[src/rtl/elevator_dispatcher.sv]
`default_nettype none
// ============================================================================
// Module      : elevator_dispatcher
// Description : Latches floor requests and drives the car floor by floor in
//               SCAN order, opening the door and retiring each served request.
// Revision    : 1.0 - initial release
// ============================================================================
module elevator_dispatcher #(
    parameter int NUM_FLOORS    = 8,
    parameter int FLOOR_W       = 3,
    parameter int TRAVEL_CYCLES = 4,
    parameter int DOOR_CYCLES   = 3
) (
    input  logic                  clk,
    input  logic                  rst_n,
    input  logic                  req_valid,
    input  logic [FLOOR_W-1:0]    req_floor,
    output logic [NUM_FLOORS-1:0] pending,
    output logic [FLOOR_W-1:0]    current_floor,
    output logic                  direction,
    output logic                  moving,
    output logic                  door_open,
    output logic                  served_valid,
    output logic [FLOOR_W-1:0]    served_floor
);

    localparam int TC_W = $clog2(TRAVEL_CYCLES + 1);
    localparam int DC_W = $clog2(DOOR_CYCLES + 1);

    typedef enum logic [1:0] {
        S_IDLE = 2'd0,
        S_MOVE = 2'd1,
        S_DOOR = 2'd2
    } state_t;

    state_t                  r_state, w_state_nxt;
    logic [TC_W-1:0]         r_travel_cnt, w_travel_cnt_nxt;
    logic [DC_W-1:0]         r_door_cnt, w_door_cnt_nxt;
    logic [NUM_FLOORS-1:0]   w_set, w_clear;
    logic [FLOOR_W-1:0]      w_floor_nxt, w_arrive, w_served_floor_nxt;
    logic                    w_dir_nxt, w_served_nxt, w_door_hold;
    logic [1:0]              w_route;

    // Returns {move, new_direction}; keeps the current direction when idle.
    function automatic logic [1:0] route(input logic [NUM_FLOORS-1:0] pend,
                                         input logic [FLOOR_W-1:0]    floor,
                                         input logic                  dir);
        logic above, below;
        above = 1'b0;
        below = 1'b0;
        for (int i = 0; i < NUM_FLOORS; i++) begin
            if (pend[i] && (i > int'(floor))) above = 1'b1;
            if (pend[i] && (i < int'(floor))) below = 1'b1;
        end
        if (dir) begin
            if (above)      return 2'b11;
            else if (below) return 2'b10;
        end else begin
            if (below)      return 2'b10;
            else if (above) return 2'b11;
        end
        return {1'b0, dir};
    endfunction

    assign w_arrive    = direction ? (current_floor + FLOOR_W'(1))
                                   : (current_floor - FLOOR_W'(1));
    assign w_door_hold = (r_state == S_DOOR) && req_valid && (req_floor == current_floor);

    always_comb begin
        w_state_nxt        = r_state;
        w_travel_cnt_nxt   = r_travel_cnt;
        w_door_cnt_nxt     = r_door_cnt;
        w_floor_nxt        = current_floor;
        w_dir_nxt          = direction;
        w_served_nxt       = 1'b0;
        w_served_floor_nxt = served_floor;
        w_set              = '0;
        w_clear            = '0;
        w_route            = 2'b00;

        if (req_valid && (32'(req_floor) < NUM_FLOORS) && !w_door_hold)
            w_set[req_floor] = 1'b1;

        case (r_state)
            S_IDLE: begin
                if (pending[current_floor]) begin
                    w_state_nxt        = S_DOOR;
                    w_door_cnt_nxt     = '0;
                    w_clear[current_floor] = 1'b1;
                    w_served_nxt       = 1'b1;
                    w_served_floor_nxt = current_floor;
                end else begin
                    w_route          = route(pending, current_floor, direction);
                    w_dir_nxt        = w_route[0];
                    w_travel_cnt_nxt = '0;
                    w_state_nxt      = w_route[1] ? S_MOVE : S_IDLE;
                end
            end
            S_MOVE: begin
                if (r_travel_cnt == TC_W'(TRAVEL_CYCLES - 1)) begin
                    w_floor_nxt      = w_arrive;
                    w_travel_cnt_nxt = '0;
                    if (pending[w_arrive]) begin
                        w_state_nxt        = S_DOOR;
                        w_door_cnt_nxt     = '0;
                        w_clear[w_arrive]  = 1'b1;
                        w_served_nxt       = 1'b1;
                        w_served_floor_nxt = w_arrive;
                    end else begin
                        w_route     = route(pending, w_arrive, direction);
                        w_dir_nxt   = w_route[0];
                        w_state_nxt = w_route[1] ? S_MOVE : S_IDLE;
                    end
                end else begin
                    w_travel_cnt_nxt = r_travel_cnt + TC_W'(1);
                end
            end
            S_DOOR: begin
                // A repeat press of the open floor keeps the door open rather than re-queueing.
                if (w_door_hold) begin
                    w_door_cnt_nxt = '0;
                end else if (r_door_cnt == DC_W'(DOOR_CYCLES - 1)) begin
                    w_door_cnt_nxt   = '0;
                    w_travel_cnt_nxt = '0;
                    w_route          = route(pending, current_floor, direction);
                    w_dir_nxt        = w_route[0];
                    w_state_nxt      = w_route[1] ? S_MOVE : S_IDLE;
                end else begin
                    w_door_cnt_nxt = r_door_cnt + DC_W'(1);
                end
            end
            default: w_state_nxt = S_IDLE;
        endcase
    end

    always_ff @(posedge clk or negedge rst_n) begin
        if (!rst_n) begin
            r_state       <= S_IDLE;
            r_travel_cnt  <= '0;
            r_door_cnt    <= '0;
            pending       <= '0;
            current_floor <= '0;
            direction     <= 1'b1;
            moving        <= 1'b0;
            door_open     <= 1'b0;
            served_valid  <= 1'b0;
            served_floor  <= '0;
        end else begin
            r_state       <= w_state_nxt;
            r_travel_cnt  <= w_travel_cnt_nxt;
            r_door_cnt    <= w_door_cnt_nxt;
            pending       <= (pending | w_set) & ~w_clear;
            current_floor <= w_floor_nxt;
            direction     <= w_dir_nxt;
            moving        <= (w_state_nxt == S_MOVE);
            door_open     <= (w_state_nxt == S_DOOR);
            served_valid  <= w_served_nxt;
            served_floor  <= w_served_floor_nxt;
        end
    end

endmodule
`default_nettype wire

[config.mk]
export PLATFORM = asap7
export DESIGN_NAME = elevator_dispatcher
export DESIGN_NICKNAME = d
export VERILOG_FILES = /design/src/rtl/elevator_dispatcher.sv
export SDC_FILE = /design/constraint.sdc
export NUM_CORES = 1
export LEC_CHECK = 0
export BUFFER_PORTS_ARGS = -buffer_cell BUFx2_ASAP7_75t_R
export CAP_MARGIN = 10
export CORE_UTILIZATION = 60
export CORNER = WC
export DETAILED_ROUTE_END_ITERATION = 16
export PLACE_DENSITY = 0.82
export REMOVE_ABC_BUFFERS = 1
export SYNTH_ARGS = -nofsm -noshare
export SYNTH_HDL_FRONTEND = slang
export SYNTH_SLANG_ARGS = --single-unit
export TNS_END_PERCENT = 20
[constraint.sdc]
# times in ps, capacitances in fF
create_clock -name clk -period 720 [get_ports clk]
set_input_delay 144 -clock clk [delete_from_list [all_inputs] [get_ports clk]]
set_output_delay 144 -clock clk [all_outputs]
set_load 2 [all_outputs]
After elaboration in Yosys (flattened, before gate mapping)
Index checks and enable logic that the tools add are counted.
Widths: inputs -> output; s select.
{ "totals": {"ramBits": 0, "out_inout_bits": 18, "latchBits": 0, "mem_count": 0, "reg_bits": 25, "mem_bits_ro": 0} }
{ "op_classes": {"n_div": 0, "n_bitwise": 3, "n_mux": 143, "add_sub_neg": 4, "shift": 0, "reduce_logical": 43, "mul": 0, "order_cmp": 34, "n_eq_ne": 17} }
{ "ops": {"columns": ["operator", "count"], "rows": [
  ["$mux 1", 83],
  ["$mux 2", 36],
  ["$logic_and 1x1->1", 34],
  ["$mux 8", 4],
  ["$gt 3x3->1 const A", 8],
  ["$mux 3", 8],
  ["$lt 3x3->1 const A", 6],
  ["$ne 2x2->1 const B", 8],
  ["$pmux 8 s2", 1],
  ["$gt 2x3->1 const A", 4],
  ["$lt 1x3->1 const A", 4],
  ["$lt 2x3->1 const A", 4],
  ["$lt 3x4->1 const B", 3],
  ["$pmux 2 s3", 2],
  ["$reduce_and 4->1", 3],
  ["$demux 1 s3", 3],
  ["$ge 3x1->1 const B", 3],
  ["$pmux 3 s3", 1],
  ["$reduce_and 9->1", 1],
  ["$and 8x8->8", 1],
  ["$not 8->8", 1],
  ["$or 8x8->8", 1],
  ["$add 3x1->3 const B", 2],
  ["$bmux 1 s3", 2],
  ["16 further kinds", 21]
]} }

Longest topological paths before layout
Gate-level depths: netlist of run 1.
{ "depth": {"depth_word": 29, "mapped_depth": 11} }

Worst setup path before layout of run 1
No wires, ideal clock.
{ "synth_path": {"kind": "reg2reg", "startpoint": "register current_floor[1]", "endpoint": "register pending[2]", "required_time_ps": 709.4, "n_path_buf": 2, "arrival_ps": 539.2, "path_slack_ps": 170.2, "stages_incl_launch_ff": 10, "cell_sequence": "DFFASRHQNx1 BUFx6f XOR2x2 AND3x1 OR4x1 AO32x2 OR3x1 OR3x1 OA211x2 BUFx6f"} }
{ "synth_via": {"elab_chain_cells": 11, "elab_cells_between_ends": 29, "classes_between": "add/sub (2); order compare (4); eq/ne (1); mux (14); bitwise (3); reduce/logical (5)"} }
{ "synth_lines": {"columns": ["item", "line", "rtl"], "rows": [
  ["start: declaration", "19", "output logic [FLOOR_W-1:0] current_floor,"],
  ["start signal: assignment", "153", "current_floor <= w_floor_nxt;"],
  ["$sub 3x1->3 / $add 3x1->3 (equally long branches)", "66, 65", null],
  ["$mux 3", "65", "assign w_arrive = direction ? (current_floor + FLOOR_W'(1))"],
  ["$lt 3x4->1 (not written as such) / $ge 3x1->1 (equally long branches)", "106", "w_clear[w_arrive] = 1'b1;"],
  ["$logic_and 1x1->1 (not written as such)", "106", null],
  ["$mux 1 (not written as such)", "106", null],
  ["$demux 1 s3", "106", null],
  ["$mux 8", "103", "if (pending[w_arrive]) begin"],
  ["$mux 8", "100", "if (r_travel_cnt == TC_W'(TRAVEL_CYCLES - 1)) begin"],
  ["$pmux 8 s2", "84", "case (r_state)"],
  ["$not 8->8", "152", "pending <= (pending | w_set) & ~w_clear;"],
  ["$and 8x8->8 (*)", "152", null],
  ["end signal: assignment", "152", null],
  ["end: declaration", "18", "output logic [NUM_FLOORS-1:0] pending,"]
]} }
Every way passes the cells marked *; elsewhere a longest branch is shown, timed or not. The select of a mux whose other input is x is not followed.
A chain may end at the register's enable or synchronous reset.

Final worst setup path of run 1
{ "layout_path": {"startpoint": "register current_floor[1]", "endpoint": "register direction"} }
{ "layout_via": {"elab_chain_cells": 23, "elab_cells_between_ends": 165, "classes_between": "add/sub (2); order compare (28); eq/ne (7); mux (98); reduce/logical (30)"} }
{ "layout_lines": {"columns": ["item", "line", "rtl"], "rows": [
  ["$sub 3x1->3 / $add 3x1->3 (equally long branches)", "66, 65", null],
  ["$mux 3", "65", null],
  ["$lt 1x3->1 / $gt 1x3->1 (equally long branches)", "53, 52", null],
  ["$logic_and 1x1->1 (on tied branches)", "53, 52", null],
  ["$mux 1 (on tied branches) (7 in series)", "53, 52", null],
  ["$mux 1", "103", null],
  ["$mux 1", "100", null],
  ["$mux 1", "84", null],
  ["$mux 2 (on tied branches)", "59, 56", null],
  ["$mux 2", "55", "if (dir) begin"],
  ["$mux 2", "62", "return {1'b0, dir};"],
  ["$mux 2", "103", null],
  ["$mux 2", "100", null],
  ["$mux 2", "84", null],
  ["$mux 1", "103", null],
  ["$mux 1", "100", null],
  ["$pmux 1 s3", "84", null],
  ["end signal: assignment", "154", "direction <= w_dir_nxt;"],
  ["end: declaration", "20", "output logic direction,"]
]} }
Several ways; a longest one is shown, not always the timed one. The select of a mux whose other input is x is not followed.

==> results of run 1 <==
==> power by group through the flow <==
| stage | logic, uW | registers (uW) | clock network [uW] |
|---|---|---|---|
| after global routing | 256 | 75.0 | 18.7 |
| final | 246 | 73.5 | 17.9 |
| after detailed placement | 243 | 74.2 | 0 |
| after floorplan | 190 | 85.5 | 0 |
| after CTS | 244 | 73.1 | 17.8 |
| after global placement | 242 | 74.0 | 0 |
==> stage by stage <==
stage	setup slack, ps	total power, uW	instances	setup TNS, ps
2_1_floorplan	-35.1	276	273	-35.1
3_3_place_gp	121	316	355	0
3_5_place_dp	113	317	355	0
4_1_cts	104	335	359	0
5_1_grt	85.8	350	359	0
6_report	93.5	337	359	0
==> cell type report <==
cell class              count  area, sq um  share of cell area
tie cells                  23         1.01              0.0282
multi-input cells         199         20.6               0.577
clock buffers               4        0.423              0.0118
flip-flops and latches     23         8.72               0.244
repair buffers             28         2.14              0.0600
well taps                  54         1.57              0.0441
inverters                  28         1.24              0.0347
==> registers in the layout (all words and copies together), names as in the netlist <==
signal and flops:
served_valid 1, pending 8, direction 1, door_open 1, r_door_cnt 2, served_floor 3, r_travel_cnt 3, moving 1
current_floor 3
==> routing by layer <==
metal / vias up / GRT usage / routed length (um)
M7: - / 0 / 0
M4: 15 / 0.0197 / 84
M2: 1479 / 0.234 / 240
M3: 214 / 0.206 / 358
M5: 0 / 0.0137 / 8
M6: 0 / 0 / 0
M1: 1012 / - / -
==> worst max-delay path, cell delays in order, from the launching register on <==
cell and delay [ps]:
DFFASRHQNx1 145, BUFx3 95, NAND2x1 24, OA211x2 59
AO21x1 43, OA211x2 60, OR3x1 59, OR2x2 47
OA31x2 39, AOI21x1 18
==> worst max-delay path by stage <==
stage | from | end | slack, ps | depth (start not counted)
2_1_floorplan | current_floor[0] | direction | -35 | 8
3_3_place_gp | current_floor[1] | direction | 121 | 9
3_5_place_dp | current_floor[1] | direction | 113 | 9
4_1_cts | current_floor[1] | direction | 104 | 9
5_1_grt | current_floor[1] | direction | 86 | 9
6_report | current_floor[1] | direction | 93 | 9
==> cell families (layout without fill, tap and decap cells) <==
family                   count (synthesis)  after routing  share of synthesized area
XOR/XNOR                                 8              8                     0.0397
adder cells (fa/ha/maj)                  1              1                    0.00402
buffers and inverters                   51             60                      0.100
AO/OA/AOI/OAI                           91             91                      0.311
AND/OR/NAND/NOR                         99             99                      0.277
other                                    1             23                    0.00134
flip-flops                              23             23                      0.267
==> cell usage in the layout, fill, tap and decap left out <==
cell type	instances
BUFx2	28
INVx1	27
AO21x1	27
DFFASRHQNx1	23
TIEHIx1	23
AND3x1	20
NAND2x1	18
OA211x2	17
OR3x1	16
OA21x2	16
AND2x2	12
NOR2x1	11
AOI21x1	11
OR4x1	7
OR2x2	7
XOR2x2	4
AO221x1	4
XNOR2x2	3
AND4x1	3
OAI21x1	3
AO32x1	3
AOI211x1	2
OAI22x1	2
OR5x1	2
BUFx5	2
INVx2	1
XNOR2x1	1
AO32x2	1
AND5x1	1
AOI22x1	1
NAND3x1	1
MAJx2	1
OA22x2	1
AO33x2	1
OA222x2	1
NOR3x1	1
OA31x2	1
BUFx10	1
BUFx3	1
==> summary.md, run 1 <==
| Metric | Value |
|---|---|
| Synth warnings | 1 |
| Largest net degree at the start of global routing | 33 |
| RSZ-0062 raised after global routing | false |
| CTS Buf Count | 3 |
| Port Buf Inserts | 23 |
| Worst-path clk slew | ~70 ps |
| Share of layout cells above drive strength 1 | 0.321 |
| Max-cap violations | 0 |
| Maximum clock rate | around 1.6 GHz |
| Mapped cell area | 32.6 sq um |
| Final hold vios | 0 |
| Sequential cell area fraction in the yosys report | 0.267 |
| Postcts setup bufs | 0 |
| Reg2reg end | direction |
| Clock share of power | 0.053 |
| Setup CP Type | reg -> reg |
| VDD IR max | approximately 1.9 mV |
| Initial DRC Count | between 100 and 150 |
| Critical-path maximum fanout | 32 |
| Slew @ Worst Pin | 155 ps |
| Relative slew margins | 0.515 |
| Synth async-reset ratio | 1.00 |
| Combinational Power Share | 0.729 |
| CTS root buffer | BUFx2 |
| GRT Total Usage | 0.0984 |
| # IOs | 24 |
| Synth cell count leaders | AO21x1 (27), INVx1 (27), DFFASRHQNx1 (23) |
| GP Congestion | between 0.5 and 0.6 |
| Post-Syn Area per Cell | around 0.12 sq um |
| Post-CTS Hold Buffers | 0 |
| FILL cells | just under 300 |
| RR Startpoint | current_floor[1] |
| Status | completed |
| Overall routed net length | about 690 um |
| Setup violations, final | 0 |
| Cell variety after synth | 38 |
| Clock Path Buffers | 2 |
| Layout Skew | between 8 and 9 ps |
| First drt pass iteration count | 2 |
| Flop pwr share | 0.218 |
| Hold_ws | about 80 ps |
| Clock sinks | 23 |
| Switching Fraction | 0.476 |
| Most area-hungry cell type in the Yosys netlist | DFFASRHQNx1 |
| Vias per inst | approximately 7.6 |
| Design Area, Final | between 30 and 40 sq um |
| Largest cells by area after synthesis | DFFASRHQNx1 (27%), AO21x1 (7.2%), OA211x2 (6.1%) |
| Clock Latency Late Sink | ~76 ps |
| Internal cell power | about 180 uW |
| Initial Util | 0.610 |
| Gr ovfl total | 0 |
| Routed len/inst | ~1.9 um |
| Startpoint types | flop |
| First-pass GRT wire length | 1120 um |
| Switch Pwr | 161 uW |
| Period minus WS final | 627 ps |
| Tcrit/Tclk final | 0.870 |
| Die Span X | roughly 9.4 um |
| Crit. End Element | flop |
| Most used flip-flop cell after synthesis | DFFASRHQNx1 |
| Slew Viols, Final | 0 |
| CTS resizes | 0 |
| Antenna viol nets, final | 0 |
| H-tree Lvls | 1 |
| Util after Layout | 0.667 |
| Post-Syn Instances | 274 |
| PwrDens | around 9400 mW/mm^2 |
| Synthesized flop and latch total | 23 |
| Diode count | 0 |
| Worst Reg-to-Reg Cells | 9 |
| Yosys top cell area share | 0.267 |
| Die Y | roughly 9.4 um |
| Area growth, synth to finish | 9.42% |
| DRC viols | 0 |
| Worst Path Required | 770 ps |
| TritonCTS clock tree | done |
| Row count | 27 |
| R2R setup slack | ~93 ps |
| Vias in the first global route | between 2000 and 2500 |
| Die ar. | 87.9 sq um |
| Post-detail-place hpwl | about 510 um |
| Vias | around 2700 |
| P_leak | around 0.34 uW |
| Nets@finish | around 310 |
| Area after DPL | approximately 35 sq um |
| Crit path DAT | between 600 and 700 ps |
| Min-Delay Path Class | in -> async |
| Core area | ~54 sq um |
Power figures use the tool's default switching activity.
==> run 2, diff against run 1 <==
- BUFFER_PORTS_ARGS: -buffer_cell BUFx2_ASAP7_75t_R -> -buffer_cell BUFx3_ASAP7_75t_R
==> summary.md, run 2 (synthesis results as in run 1) <==
| Metric | Value |
|---|---|
| Status | completed |
| P_leak | 0.347 uW (+3.2%) |
| Internal cell power | 180 uW (+2.2%) |
| Post-CTS Hold Buffers | 0 (unchanged) |
| Tcrit/Tclk final | 0.867 (-0.00320) |
| Critical-path maximum fanout | 30 (-6.3%) |
| Slew @ Worst Pin | 178 ps (+22.6 ps) |
| Setup violations, final | 0 (unchanged) |
| CTS Buf Count | 3 (unchanged) |
| Die ar. | 87.9 sq um (unchanged) |
| Crit path capture | direction |
| Slew Viols, Final | 0 (unchanged) |
| CP top delay family | compound AO/OA/AOI/OAI gates |
| GP Congestion | 0.533 (-0.54%) |
| Gr ovfl total | 0 (unchanged) |
| Vias | 2701 (-0.70%) |
| Routed len/inst | 1.96 um (+1.7%) |
| Most frequent cells in the layout | INVx1 (27), AO21x1 (27), BUFx3 (25) |
| Crit path DAT | 680 ps (+3 ps) |
| Vias per inst | 7.52 (-0.70%) |
| Worst path cell trace | BUFx3 > NAND2x1 > OA211x2 > AO21x1 > OA211x2 > OR3x1 > OR2x2 > OA31x2 > AOI21x1 |
| Maximum clock rate | 1.60 GHz (+0.37%) |
| Die Span X | 9.38 um (unchanged) |
| Final hold vios | 0 (unchanged) |
| R2R setup slack | 96 ps (+2 ps) |
| Row count | 27 (unchanged) |
| Period minus WS final | 624 ps (-2.30 ps) |
| Initial DRC Count | 84 (-25%) |
| Worst path max stage delay | 153 ps (+8 ps) |
| Number of buffers and inverters on the critical path | 1 (unchanged) |
| Layout Skew | 7.41 ps (-0.878 ps) |
| Slowest stage cell, crit path | DFFASRHQNx1 |
| DR WL M3 | 362 um (+1.1%) |
| TritonCTS clock tree | done |
| Worst-path clk slew | 64 ps (-4 ps) |
| Cell mode on critical path | OA211x2 |
| Share of layout cells above drive strength 1 | 0.321 (unchanged) |
| Post-detail-place hpwl | 519 um (+2.3%) |
| Clock Path Buffers | 2 (unchanged) |
| Max-cap violations | 0 (unchanged) |
| Relative slew margins | 0.444 (-0.0705) |
| Crit path launch | current_floor[1] |
| GRT Total Usage | 0.0979 (-0.000471) |
| Startpoint types | flop |
| Postcts setup bufs | 0 (unchanged) |
| CTS root buffer | BUFx2 |
| Clock sinks | 23 (unchanged) |
| Crit. End Element | flop |
| Die Y | 9.38 um (unchanged) |
| Switching Fraction | 0.471 (-0.00532) |
| Stages on worst setup path | 9 (unchanged) |
| Storage element area | 8.72 sq um (unchanged) |
| Worst Reg-to-Reg Cells | 9 (unchanged) |
| Core area | 53.5 sq um (unchanged) |
| Post-Route Setup TNS | 0 ps (unchanged) |
| FILL cells | 302 (+3.4%) |
| Flop pwr share | 0.223 (+0.005) |
| Nets@finish | 312 (unchanged) |
| PwrDens | 9480 mW/mm^2 (+0.36%) |
| Min-Delay Path Class | in -> async |
| Post-route insts no fill | 359 (unchanged) |
| CTS resizes | 0 (unchanged) |
| Switch Pwr | 161 uW (about the same) |
| Top reg by flops | pending |
| Multi-input combinational cell area | 20.6 sq um (unchanged) |
| First-pass GRT wire length | 1100 um (-1.1%) |
| Reg2reg end | direction |
| H-tree Lvls | 1 (unchanged) |
| RR Startpoint | current_floor[1] |
| Largest net degree at the start of global routing | 34 (+3.0%) |
| Worst Path Required | 775 ps (+6 ps) |
| Setup CP Type | reg -> reg |
| Diode count | 0 (unchanged) |
| DP Cell Count | 355 (unchanged) |
| First drt pass iteration count | 2 (unchanged) |
| Clock share of power | 0.051 (-0.002) |
| RSZ-0062 raised after global routing | false |
| Vias in the first global route | 2305 (-2.7%) |
| Area growth, synth to finish | 10.4% |
| M4 WL post-DR | 88 um (+4.8%) |
| Port Buf Inserts | 23 (unchanged) |
| Antenna viol nets, final | 0 (unchanged) |
| Wl on M2 | 241 um (+0.42%) |
| # IOs | 24 (unchanged) |
| VDD IR max | 1.96 mV (+4.5%) |
| DRC viols | 0 (unchanged) |
| Max reg flops | 8 (unchanged) |
| Clock Latency Late Sink | 74 ps (-2 ps) |
| Initial Util | 0.610 (unchanged) |
| Overall routed net length | 703 um (+1.7%) |
| Combinational Power Share | 0.727 (-0.002) |
run 2: layout make-up:
class / instances / share of cell area
Timing Repair Buffer: 28 / 0.0680
Tie cell: 23 / 0.0279
Multi-Input combinational cell: 199 / 0.572
Sequential cell: 23 / 0.242
Clock buffer: 4 / 0.0117
Tap cell: 54 / 0.0437
Inverter: 28 / 0.0344
run 2: worst min path at each step:
stage,end,slack [ps],cells past startpoint
floorplan,served_floor[1],81,1
global placement,served_floor[1],84,1
detailed placement,served_floor[1],86,1
CTS,served_valid,66,1
global route,served_valid,64,1
finish,served_valid,66,1
run 2: layer usage:
metal  vias up  share of wire  global-route usage
M7           -              0                   0
M6           0              0                   0
M5           0          0.014              0.0172
M4          11           0.13              0.0220
M3         224           0.51               0.209
M2        1454           0.34               0.223
M1        1012              -                   -
run 2: worst register-to-register path, stage delays in order (launching register included):
cell,delay (ps)
DFFASRHQNx1,153
BUFx3,97
NAND2x1,27
OA211x2,60
AO21x1,44
OA211x2,61
OR3x1,58
OR2x2,46
OA31x2,39
AOI21x1,20
run 2: metrics by stage:
step | utilization | hold slack [ps] | cell area, sq um | power (uW) | worst slack (ps)
2_1_floorplan | - | 80.7 | 31.6 | 276 | -35.1
3_3_place_gp | 0.665 | 83.9 | 35.6 | 320 | 111
3_5_place_dp | 0.665 | 86.5 | 35.6 | 322 | 106
4_1_cts | 0.673 | 66.4 | 36.0 | 339 | 101
5_1_grt | 0.673 | 63.7 | 36.0 | 353 | 82.4
6_report | 0.673 | 65.7 | 36.0 | 342 | 95.8
run 2: power by group through the flow:
| stage | Combinational [uW] | Clock, uW | Sequential (uW) |
|---|---|---|---|
| final | 248 | 17.3 | 76.1 |
| after detailed placement | 245 | 0 | 76.6 |
| after floorplan | 190 | 0 | 85.5 |
| after global routing | 257 | 18.3 | 77.1 |
| after CTS | 247 | 17.5 | 75.5 |
| after global placement | 244 | 0 | 76.3 |
==> run 3, diff against run 2 <==
- MAX_ROUTING_LAYER: default -> M5
- PLACE_DENSITY: 0.82 -> 0.89
==> summary.md, run 3 (synthesis results as in run 1) <==
| Metric | Value |
|---|---|
| Status | completed |
| Postcts setup bufs | 0 (unchanged) |
| Vias per inst | 7.49 (-0.39%) |
| Core area | 53.5 sq um (unchanged) |
| Min-Delay Path Class | in -> async |
| Port Buf Inserts | 23 (unchanged) |
| Routed len/inst | 1.96 um (+0.29%) |
| Post-CTS Hold Buffers | 0 (unchanged) |
| RSZ-0062 raised after global routing | false |
| Diode count | 0 (unchanged) |
| TritonCTS clock tree | done |
| CTS root buffer | BUFx2 |
| Relative slew margins | 0.437 (-0.00663) |
| Clock sinks | 23 (unchanged) |
| Period minus WS final | 627 ps (+2.84 ps) |
| Initial DRC Count | 73 (-13%) |
| VDD IR max | 2.09 mV (+6.5%) |
| Die ar. | 87.9 sq um (unchanged) |
| Max-cap violations | 0 (unchanged) |
| Top reg by flops | pending |
| RR Startpoint | current_floor[1] |
| GRT Total Usage | 0.134 (+0.0362) |
| Worst path cell trace | BUFx5 > NAND2x1 > OA211x2 > AO21x1 > OA211x2 > OR3x1 > OR2x2 > OA31x2 > AOI21x1 |
| Worst-path clk slew | 69 ps (+5 ps) |
| Slowest stage cell, crit path | DFFASRHQNx1 |
| Cell mode on critical path | OA211x2 |
| Crit. End Element | flop |
| Worst Path Required | 773 ps (-2 ps) |
| M4 WL post-DR | 83 um (-5.7%) |
| Share of layout cells above drive strength 1 | 0.324 (+0.00222) |
| Post-detail-place hpwl | 525 um (+1.2%) |
| Vias in the first global route | 2447 (+6.2%) |
| Crit path launch | current_floor[1] |
| Die Span X | 9.38 um (unchanged) |
| PnR worst setup slack | 92.9 ps (-2.84 ps) |
| First-pass GRT wire length | 1160 um (+5.2%) |
| Startpoint types | flop |
| Area after DPL | 35.7 sq um (+0.16%) |
| DR WL M3 | 374 um (+3.3%) |
| Largest net degree at the start of global routing | 34 (unchanged) |
| Setup CP Type | reg -> reg |
| GP Congestion | 0.591 (+11%) |
| Initial Util | 0.610 (unchanged) |
| DRC viols | 0 (unchanged) |
| Maximum clock rate | 1.59 GHz (-0.45%) |
| Vias | 2698 (-0.11%) |
| Antenna viol nets, final | 0 (unchanged) |
| Crit path capture | direction |
| Gr ovfl total | 0 (unchanged) |
| PwrDens | 9510 mW/mm^2 (+0.34%) |
| Slew @ Worst Pin | 180 ps (+2.12 ps) |
| H-tree Lvls | 1 (unchanged) |
| DP Cell Count | 356 (+0.28%) |
| Crit path DAT | 680 ps (about the same) |
| # IOs | 24 (unchanged) |
| Setup WS pre-CTS | 107 ps (+0.982 ps) |
| Worst path max stage delay | 155 ps (+2 ps) |
| Post-route insts no fill | 360 (+0.28%) |
| P_leak | 0.347 uW (+0.14%) |
| Design Area, Final | 36.1 sq um (+0.16%) |
| Overall routed net length | 707 um (+0.57%) |
| Tcrit/Tclk final | 0.871 (+0.00394) |
| Clock Latency Late Sink | 78 ps (+4 ps) |
| Setup violations, final | 0 (unchanged) |
| Critical-path maximum fanout | 29 (-3.3%) |
| Max reg flops | 8 (unchanged) |
| Die Y | 9.38 um (unchanged) |
| Area growth, synth to finish | 10.5% |
| Clock Path Buffers | 2 (unchanged) |
| Nets@finish | 313 (+0.32%) |
| Layout Skew | 10.1 ps (+2.73 ps) |
| Row count | 27 (unchanged) |
| CTS Buf Count | 3 (unchanged) |
| Final hold vios | 0 (unchanged) |
| Reg2reg end | direction |
| Most frequent cells in the layout | INVx1 (27), AO21x1 (27), BUFx3 (24) |
| Hold_ws | 61.2 ps (-4.47 ps) |
| R2R setup slack | 93 ps (-3 ps) |
| Wl on M2 | 235 um (-2.5%) |
| Slew Viols, Final | 0 (unchanged) |
| CTS resizes | 0 (unchanged) |
| Worst Reg-to-Reg Cells | 9 (unchanged) |
| First drt pass iteration count | 3 (+1) |
## run 3: critical path: cells and delay by family, from the launching register on
kind | cells | cell delay [ps]
DFF | 1 | 155
AOI/OAI and AO/OA | 5 | 226
and+or+nand+nor | 3 | 127
buffers and inverters | 1 | 91
## run 3: through the flow
stage	power (uW)	utilization	TNS, ps
2_1_floorplan	276	-	-35.1
3_3_place_gp	320	0.666	0
3_5_place_dp	323	0.666	0
4_1_cts	341	0.674	0
5_1_grt	355	0.674	0
6_report	343	0.674	0
## run 3: power by group
group	total, uW	switching, uW	internal (uW)	leakage, uW
sequential	76.4	26.6	49.8	0.0567
combinational	249	126	123	0.283
clock	17.7	9.75	7.95	0.00707
total	343	162	181	0.347
## run 3: layout make-up
| cell class | instances | area (sq um) |
|---|---|---|
| tap | 54 | 1.57 |
| timing repair buffer | 29 | 2.51 |
| fill | 283 | 17.5 |
| clock buffer | 4 | 0.423 |
| inverter | 28 | 1.24 |
| tie | 23 | 1.01 |
| multi-input combinational | 199 | 20.6 |
| sequential | 23 | 8.72 |
## run 3: worst min path at each step
stage / startpoint / to / slack [ps] / cells past startpoint
final: rst_n / served_valid / 61 / 1
after global routing: rst_n / served_floor[1] / 61 / 1
after CTS: rst_n / served_floor[0] / 64 / 1
after detailed placement: served_floor[1] / served_floor[1] / 85 / 1
after global placement: served_floor[1] / served_floor[1] / 84 / 1
after floorplan: served_floor[1] / served_floor[1] / 81 / 1
## run 3: routing by layer
| metal | up-vias | global-route usage | share of wire |
|---|---|---|---|
| M7 | - | - | 0 |
| M6 | 0 | - | 0 |
| M5 | 0 | 0.0245 | 0.018 |
| M4 | 13 | 0.0136 | 0.12 |
| M3 | 209 | 0.223 | 0.53 |
| M2 | 1462 | 0.233 | 0.33 |
| M1 | 1014 | - | - |
